File: src/rtl/hw_phase_timer.sv
// Phase-duration timer for the highway light controller.
// Loads a per-phase duration when the controller's state code changes, counts it
// down in seconds from a clock prescaler, and pulses time_out once on expiry.
module hw_phase_timer #(
    parameter int unsigned CLK_DIV  = 50000000,
    parameter int unsigned T_GREEN  = 25,
    parameter int unsigned T_YELLOW = 4
) (
    input  logic       clk,
    input  logic       rst_n,
    input  logic [1:0] state_hw,
    input  logic       pause,
    output logic       time_out,
    output logic [7:0] sec_left,
    output logic       tick
);

    localparam int unsigned DivW = (CLK_DIV > 1) ? $clog2(CLK_DIV) : 1;

    localparam logic [DivW-1:0] DivLast  = DivW'(CLK_DIV - 1);
    localparam logic [7:0]      DurGreen = 8'(T_GREEN);
    localparam logic [7:0]      DurYellow = 8'(T_YELLOW);

    // Controller phase codes
    localparam logic [1:0] CodeRed    = 2'b00;
    localparam logic [1:0] CodeGreen  = 2'b01;
    localparam logic [1:0] CodeYellow = 2'b10;
    localparam logic [1:0] CodeIdle   = 2'b11;

    logic [1:0]      state_q, state_d;
    logic [DivW-1:0] div_cnt_q, div_cnt_d;
    logic [7:0]      sec_left_q, sec_left_d;
    logic            expired_q, expired_d;
    logic            time_out_q, time_out_d;
    logic            tick_q, tick_d;

    logic            phase_change;
    logic            timed_phase;
    logic            div_wrap;
    logic [7:0]      load_val;

    assign phase_change = (state_hw != state_q);
    assign timed_phase  = (state_q == CodeGreen) || (state_q == CodeYellow);
    assign div_wrap     = (div_cnt_q == DivLast);

    // Duration selected by the incoming phase code
    always_comb begin
        load_val = 8'd0;
        unique case (state_hw)
            CodeGreen:  load_val = DurGreen;
            CodeYellow: load_val = DurYellow;
            CodeRed,
            CodeIdle:   load_val = 8'd0;
            default:    load_val = 8'd0;
        endcase
    end

    // Next-state logic: phase change beats pause and tick; pulses default low
    always_comb begin
        state_d    = state_q;
        div_cnt_d  = div_cnt_q;
        sec_left_d = sec_left_q;
        expired_d  = expired_q;
        time_out_d = 1'b0;
        tick_d     = 1'b0;

        if (phase_change) begin
            state_d    = state_hw;
            div_cnt_d  = '0;
            sec_left_d = load_val;
            expired_d  = 1'b0;
        end else if (timed_phase) begin
            if (!expired_q && !pause) begin
                if (div_wrap) begin
                    div_cnt_d = '0;
                    tick_d    = 1'b1;
                    if (sec_left_q > 8'd1) begin
                        sec_left_d = sec_left_q - 8'd1;
                    end else begin
                        // Covers a loaded duration of 0: expires on the first tick
                        sec_left_d = 8'd0;
                        time_out_d = 1'b1;
                        expired_d  = 1'b1;
                    end
                end else begin
                    div_cnt_d = div_cnt_q + 1'b1;
                end
            end
        end else begin
            div_cnt_d  = '0;
            sec_left_d = 8'd0;
        end
    end

    // State register; idle code after reset avoids a spurious load
    always_ff @(posedge clk or negedge rst_n) begin
        if (!rst_n) begin
            state_q    <= CodeIdle;
            div_cnt_q  <= '0;
            sec_left_q <= 8'd0;
            expired_q  <= 1'b0;
            time_out_q <= 1'b0;
            tick_q     <= 1'b0;
        end else begin
            state_q    <= state_d;
            div_cnt_q  <= div_cnt_d;
            sec_left_q <= sec_left_d;
            expired_q  <= expired_d;
            time_out_q <= time_out_d;
            tick_q     <= tick_d;
        end
    end

    assign time_out = time_out_q;
    assign sec_left = sec_left_q;
    assign tick     = tick_q;

endmodule

File: config.mk
export PLATFORM = asap7
export DESIGN_NAME = hw_phase_timer
export DESIGN_NICKNAME = d
export VERILOG_FILES = /design/src/rtl/hw_phase_timer.sv
export SDC_FILE = /design/constraint.sdc
export NUM_CORES = 1
export LEC_CHECK = 0
export BUFFER_PORTS_ARGS = -buffer_cell BUFx2_ASAP7_75t_R
export CAP_MARGIN = 20
export CORE_MARGIN = 1
export CORE_UTILIZATION = 52
export CORNER = BC
export DETAILED_ROUTE_END_ITERATION = 12
export PLACE_DENSITY = 0.8
export SLEW_MARGIN = 20
export SYNTH_ARGS = -nofsm -noshare
export SYNTH_HDL_FRONTEND = slang
export SYNTH_SLANG_ARGS = --single-unit
export TNS_END_PERCENT = 50
File: constraint.sdc
# times in ps, capacitances in fF
create_clock -name clk -period 376 [get_ports clk]
set_input_delay 0 -clock clk [delete_from_list [all_inputs] [get_ports clk]]
set_output_delay 0 -clock clk [all_outputs]
set_load 3 [all_outputs]
==> flow_summary.toml, run 1 <==
[outcome]
outcome = "finished, final reports clean"

[worst_setup_path]
r2r_start = "div_cnt_q[12]"
cp.arrival_ps = 325
crit_fanout = 20
worstSetupPathType = "reg -> reg"
ff2ff_path_depth = 5
crit_path_end_kind = "flip-flop"
r2r_end = "div_cnt_q[22]"
regToRegSetupSlack_ps = 86
crit_start = "div_cnt_q[12]"
startpoint_type = "flip-flop"
critPathRequiredTime_ps = 411

[detailed_routing]
m3_length_um = 302
wl_m4_um = 49
topRoutingLayerUsed = "M5"
drc_errors = 0
routed_wl_um = 595
wl_per_cell_um = 1.68
drt_iter0_drc = 74
drtAntennaViolNets = 0
drt_pass1_iterations = 2
vias_per_cell = 6.71
num_vias = 2374
wl_m2_um = 228

[floorplanning]
dieArea_sq_um = 101
core_area_sq_um = 62.6
die_h_um = 10.0
fp-row-count = 29
io_pins = 15
initial_core_util_pct = 53.7
die_w_um = 10.0

[placed_design]
dpl_cell_area_sq_um = 37.0
gp_congestion = 0.553
portBuffers = 14
dp.final_hpwl_um = 406

[clock_tree]
cts_root_buf = "BUFx2"
cts-htree-levels = 2
numCtsBuffers = 5
clock_path_buffers = 2
postCtsSetupBuffers = 0
cts_tree = "done"
clk_pin_slew_ps = 27
insertion_delay_ps = 40
clkSinkCount = 39

[timing]
drv_slew = 0
finalSetupTns_ps = 0
setup_viol = 0
hold_violations = 0
whs_ps = 6.24
tightestPinTransition_ps = 127
timing.final.crit_share_pct = 77.1
rsz0062_at_grt = "no"
slew_headroom_pct = 60.2
worst_clock_skew_ps = 4.50
post-route-min-period_ps = 290
fmax_mhz = 3450

[logic_synthesis]
synth_top_area_share_pct = 44.0
synth_area_leaders = "DFFASRHQNx1 (44%), AND3x1 (4.4%), OA211x2 (4.2%), INVx1 (4.0%), AO21x1 (3.6%)"
synth_top_cell_by_area = "DFFASRHQNx1"
ys_async_sr_fraction_pct = 100
ys_seq_area_share_pct = 44.0
syn_area_per_cell_sq_um = 0.145
syn_inst = 231
yosysWarnings = 1
synthDistinctLibCells = 35
netlist_area_sq_um = 33.6
synth_ff_type = "DFFASRHQNx1"
ys_seq_elements = 39

[cells_and_area]
nets = 300
num-fill-cells = 311
final_cell_area_sq_um = 38.9
diodes = 0
drive_above_1_share_pct = 29.1
final_cell_mix = "DFFASRHQNx1 (39), TIEHIx1 (39), BUFx2 (36), INVx1 (31), AND3x1 (17)"
area_growth_pct = 15.7

[power_and_ir_drop]
peakVddDrop_uv = 1560
power.leakage_uw = 0.0174
power_density_mw_per_mm2 = 6020

[grt]
grt.total_usage_pct = 7.93
grt_max_degree = 38
grt_pass1_wl_mm = 1.03
grt-ovfl-total = 0
grt_pass1_vias = 2211

[job]
maxCapViolCount = 0

[worst_hold_path]
min_path_type = "in -> async"
## registers in the layout (all words and copies together) (netlist names)
register / count
time_out: 1
tick: 1
state_q: 2
sec_left: 8
div_cnt_q: 26
expired_q: 1
## metrics by stage
stage	utilization [%]	worst slack, ps	instances	total power (uW)
after global routing	62.1	82.2	354	243
final	62.1	86.0	354	234
after CTS	62.1	91.3	354	234
after floorplan	-	151	269	131
after detailed placement	59.2	99.0	331	140
after global placement	59.2	101	331	140
## cells in the mapped netlist, types with 2 or more instances
| cell | number |
|---|---|
| XOR2x2 | 5 |
| OR3x1 | 7 |
| AO22x1 | 5 |
| OA21x2 | 5 |
| OR4x1 | 11 |
| NAND2x1 | 9 |
| OR5x1 | 2 |
| BUFx3 | 2 |
| AND5x1 | 3 |
| AO31x2 | 3 |
| AND3x1 | 17 |
| BUFx6f | 2 |
| AOI211x1 | 3 |
| AOI21x1 | 2 |
| AND4x1 | 9 |
| OA211x2 | 12 |
| AO21x1 | 14 |
| NOR2x1 | 6 |
| NOR3x1 | 3 |
| AND2x2 | 8 |
| BUFx2 | 6 |
| OAI21x1 | 8 |
| OR2x2 | 7 |
| INVx1 | 31 |
| XNOR2x2 | 3 |
| DFFASRHQNx1 | 39 |
## worst max-delay path by stage
stage,to,slack [ps],depth (start not counted)
2_1_floorplan,div_cnt_q[12],151,6
3_3_place_gp,div_cnt_q[22],101,5
3_5_place_dp,div_cnt_q[22],99,5
4_1_cts,div_cnt_q[22],91,5
5_1_grt,div_cnt_q[22],82,5
6_report,div_cnt_q[22],86,5
## per-layer routing
metal	vias up	global-route usage (%)
M3	121	15.9
M7	-	0
M5	0	2.30
M6	0	0
M1	908	-
M4	21	1.88
M2	1324	18.5
## critical path, stage by stage (launching register included)
cell and delay, ps:
DFFASRHQNx1 58, OR4x1 52, OR4x1 35, OR4x1 51
AND2x2 41, OA211x2 40
## power by group
| part | total, uW | internal (uW) | switching [uW] |
|---|---|---|---|
| Sequential | 96.3 | 92.1 | 4.19 |
| Combinational | 44.8 | 17.9 | 26.9 |
| Clock | 92.9 | 42.6 | 50.3 |
| Total | 234 | 153 | 81.4 |
## logic make-up after synthesis
kind of cell | Yosys count | synth area share [%]
DFF | 39 | 44.0
other | 1 | 0.130
buffers and inverters | 42 | 7.08
xor gates and xnor gates | 8 | 3.82
AOI/OAI and AO/OA | 56 | 20.5
and+or+nand+nor | 85 | 24.4
## cell type report
cell class | count | area, sq um | share of cell area (%)
Multi-Input combinational cell | 149 | 16.4 | 42.1
Clock buffer | 8 | 0.744 | 1.91
Tie cell | 39 | 1.71 | 4.39
Inverter | 31 | 1.36 | 3.49
Sequential cell | 39 | 14.8 | 38.0
Tap cell | 58 | 1.69 | 4.35
Timing Repair Buffer | 30 | 2.20 | 5.67
## repair_timing
| item | 4_1_cts | 5_1_grt |
|---|---|---|
| endpoints found under the hold margin | 43 | 0 |
| hold buffers | 15 | 0 |
| resized for setup | 0 | 0 |
No activity file was read; power rests on OpenSTA's default activity.
==> inputs of run 2 (changes only) <==
- ABC_AREA: not set -> 1
- PLACE_DENSITY: 0.8 -> 0.79
- clock period: 376 -> 280 ps (I/O delays scaled with it)
==> run 2 against run 1 <==
Clock skew rose by 0.96 ps. Synthesized cell count grew 37%. Critical path type unchanged. Routed wire length is 21% higher. Largest power group unchanged.
==> flow_summary.toml, run 2 <==
[floorplanning]
dieArea_sq_um = 120
core_area_sq_um = 77.0
die_w_um = 10.9
initial_core_util_pct = 54.0
die_h_um = 10.9
fp-row-count = 32
io_pins = 15

[clock_tree]
postCtsSetupBuffers = 0
clkSinkCount = 39
cts_resized = 0
numCtsBuffers = 5
cts_tree = "done"
insertion_delay_ps = 43
cts_root_buf = "BUFx2"
clock_path_buffers = 2
hold_buffers = 14
clk_pin_slew_ps = 33
cts-htree-levels = 2

[cells_and_area]
final_common_cell = "NAND2x1"
final_cell_mix = "NAND2x1 (58), NOR2x1 (48), INVx1 (39), DFFASRHQNx1 (39), TIEHIx1 (39)"
area_growth_pct = 13.6
largest_reg_flops = 26
nets = 388
largest_register = "div_cnt_q"
diodes = 0
drive_above_1_share_pct = 20.1

[timing]
worst_clock_skew_ps = 5.46
drv_slew = 0
slew_headroom_pct = 59.9
whs_ps = 2.91
setup_viol = 0
tightestPinTransition_ps = 128
post-route-min-period_ps = 240
fmax_mhz = 4170
timing.final.crit_share_pct = 85.6
hold_violations = 0
finalSetupTns_ps = 0
rsz0062_at_grt = "no"

[worst_setup_path]
startpoint_type = "flip-flop"
critPathRequiredTime_ps = 308
cp.arrival_ps = 268
crit_fanout = 10
crit_path_end_kind = "flip-flop"
worstSetupPathType = "reg -> reg"

[logic_synthesis]
synthAdderAreaFrac_pct = 0
synth_comb_area_leader = "simple AND/OR/NAND/NOR gates"
synth_top_area_share_pct = 35.6
synth-simple-area-share_pct = 39.6
yosysWarnings = 1
syn_area_per_cell_sq_um = 0.131
ys_seq_area_share_pct = 35.6
ys_async_sr_fraction_pct = 100
synth_top_cell_by_area = "DFFASRHQNx1"
synth_ff_type = "DFFASRHQNx1"
synth_xor_area_share_pct = 2.70
synth_compound_area_share_pct = 15.0
ys_seq_elements = 39
netlist_area_sq_um = 41.6
synth_area_leaders = "DFFASRHQNx1 (36%), NAND2x1 (12%), NOR2x1 (10%), OAI21x1 (7.3%), INVx1 (4.1%)"
syn_inst = 317
synth_most_common_cell = "NAND2x1"
ys_top_cells_by_count = "NAND2x1 (58), NOR2x1 (48), DFFASRHQNx1 (39), INVx1 (39), OAI21x1 (26)"
synthDistinctLibCells = 30

[grt]
grt_pass1_wl_mm = 1.22
grt_max_degree = 38
grt_pass1_vias = 2669
grt.total_usage_pct = 7.75
grt-ovfl-total = 0

[power_and_ir_drop]
power.leakage_uw = 0.0217
peakVddDrop_uv = 2680
power_density_mw_per_mm2 = 7990

[worst_hold_path]
min_path_type = "in -> reg"

[detailed_routing]
vias_per_cell = 6.42
wl_per_cell_um = 1.60
num_vias = 2875
drc_errors = 0
drt_pass1_iterations = 4
drt_iter0_drc = 44
drtAntennaViolNets = 0
routed_wl_um = 717

[placed_design]
gp_congestion = 0.588
dp.final_hpwl_um = 549
portBuffers = 14

[outcome]
outcome = "finished, final reports clean"

[job]
maxCapViolCount = 0
==> run 2: changes by cell type in the layout (fill, tap and decap cells not counted), sizes merged, moves of 7 or more <==
cell and delta:
OA211 -12, OAI21 +18, OR3 -7, NAND3 +8, NAND2 +50, AOI21 +9, INV +11, NOR2 +46
OR4 -10
==> run 2: worst max-delay path, stage by stage, from the launching register on <==
cell	delay (ps)
DFFASRHQNx1	57
INVx1	24
NOR2x1	12
NAND2x1	11
NOR2x1	10
NAND2x1	13
OAI21x1	18
NAND2x2	28
BUFx3	28
AND3x1	21
==> run 2: cell families after synthesis <==
logic type,Yosys count
and+or+nand+nor,164
AOI/OAI and AO/OA,55
DFF,39
other,1
xor gates and xnor gates,7
buffers and inverters,51
==> run 2: per-stage QoR <==
| stage | power [uW] | instance area, sq um | setup slack, ps | instances | util (%) |
|---|---|---|---|---|---|
| 6_report | 377 | 47.2 | 40.2 | 448 | 61.3 |
| 5_1_grt | 393 | 47.2 | 32.9 | 448 | 61.3 |
| 4_1_cts | 378 | 47.2 | 43.4 | 448 | 61.3 |
| 3_5_place_dp | 263 | 45.4 | 48.7 | 426 | 58.9 |
| 3_3_place_gp | 262 | 45.4 | 54.0 | 426 | 58.9 |
| 2_1_floorplan | 246 | 43.2 | 75.1 | 355 | - |
==> run 2: final timing paths <==
kind	slack, ps	to	start	cells after the start
setup / recovery	40	div_cnt_q[0]	div_cnt_q[18]	9
hold reg to reg	44	div_cnt_q[12]	div_cnt_q[12]	1
max in group asynchronous	213	div_cnt_q[24]	rst_n	6
setup reg to reg	40	div_cnt_q[0]	div_cnt_q[18]	9
hold / removal	3	time_out	pause	5
min in group asynchronous	8	state_q[0]	rst_n	6
==> run 2: routing by layer <==
layer / vias up / track usage (%) / routed length (um)
M1: 1092 / - / -
M2: 1586 / 18.6 / 277
M3: 174 / 15.1 / 348
M4: 23 / 1.93 / 68
M5: 0 / 2.24 / 22
M6: 0 / 0 / 0
M7: - / 0 / 0
==> run 2: cell type report <==
type	count	area [sq um]
fill	403	29.8
multi-input combinational	226	23.8
sequential	39	14.8
timing repair buffer	32	2.45
tap	64	1.87
inverter	40	1.76
tie	39	1.71
clock inverter	3	0.481
clock buffer	5	0.365
==> run 2: power by group <==
group / switching [uW] / internal (uW) / leakage (uW)
clock: 80.8 / 32.6 / 0.000426
sequential: 7.85 / 131 / 0.00396
combinational: 78.0 / 47.7 / 0.0173
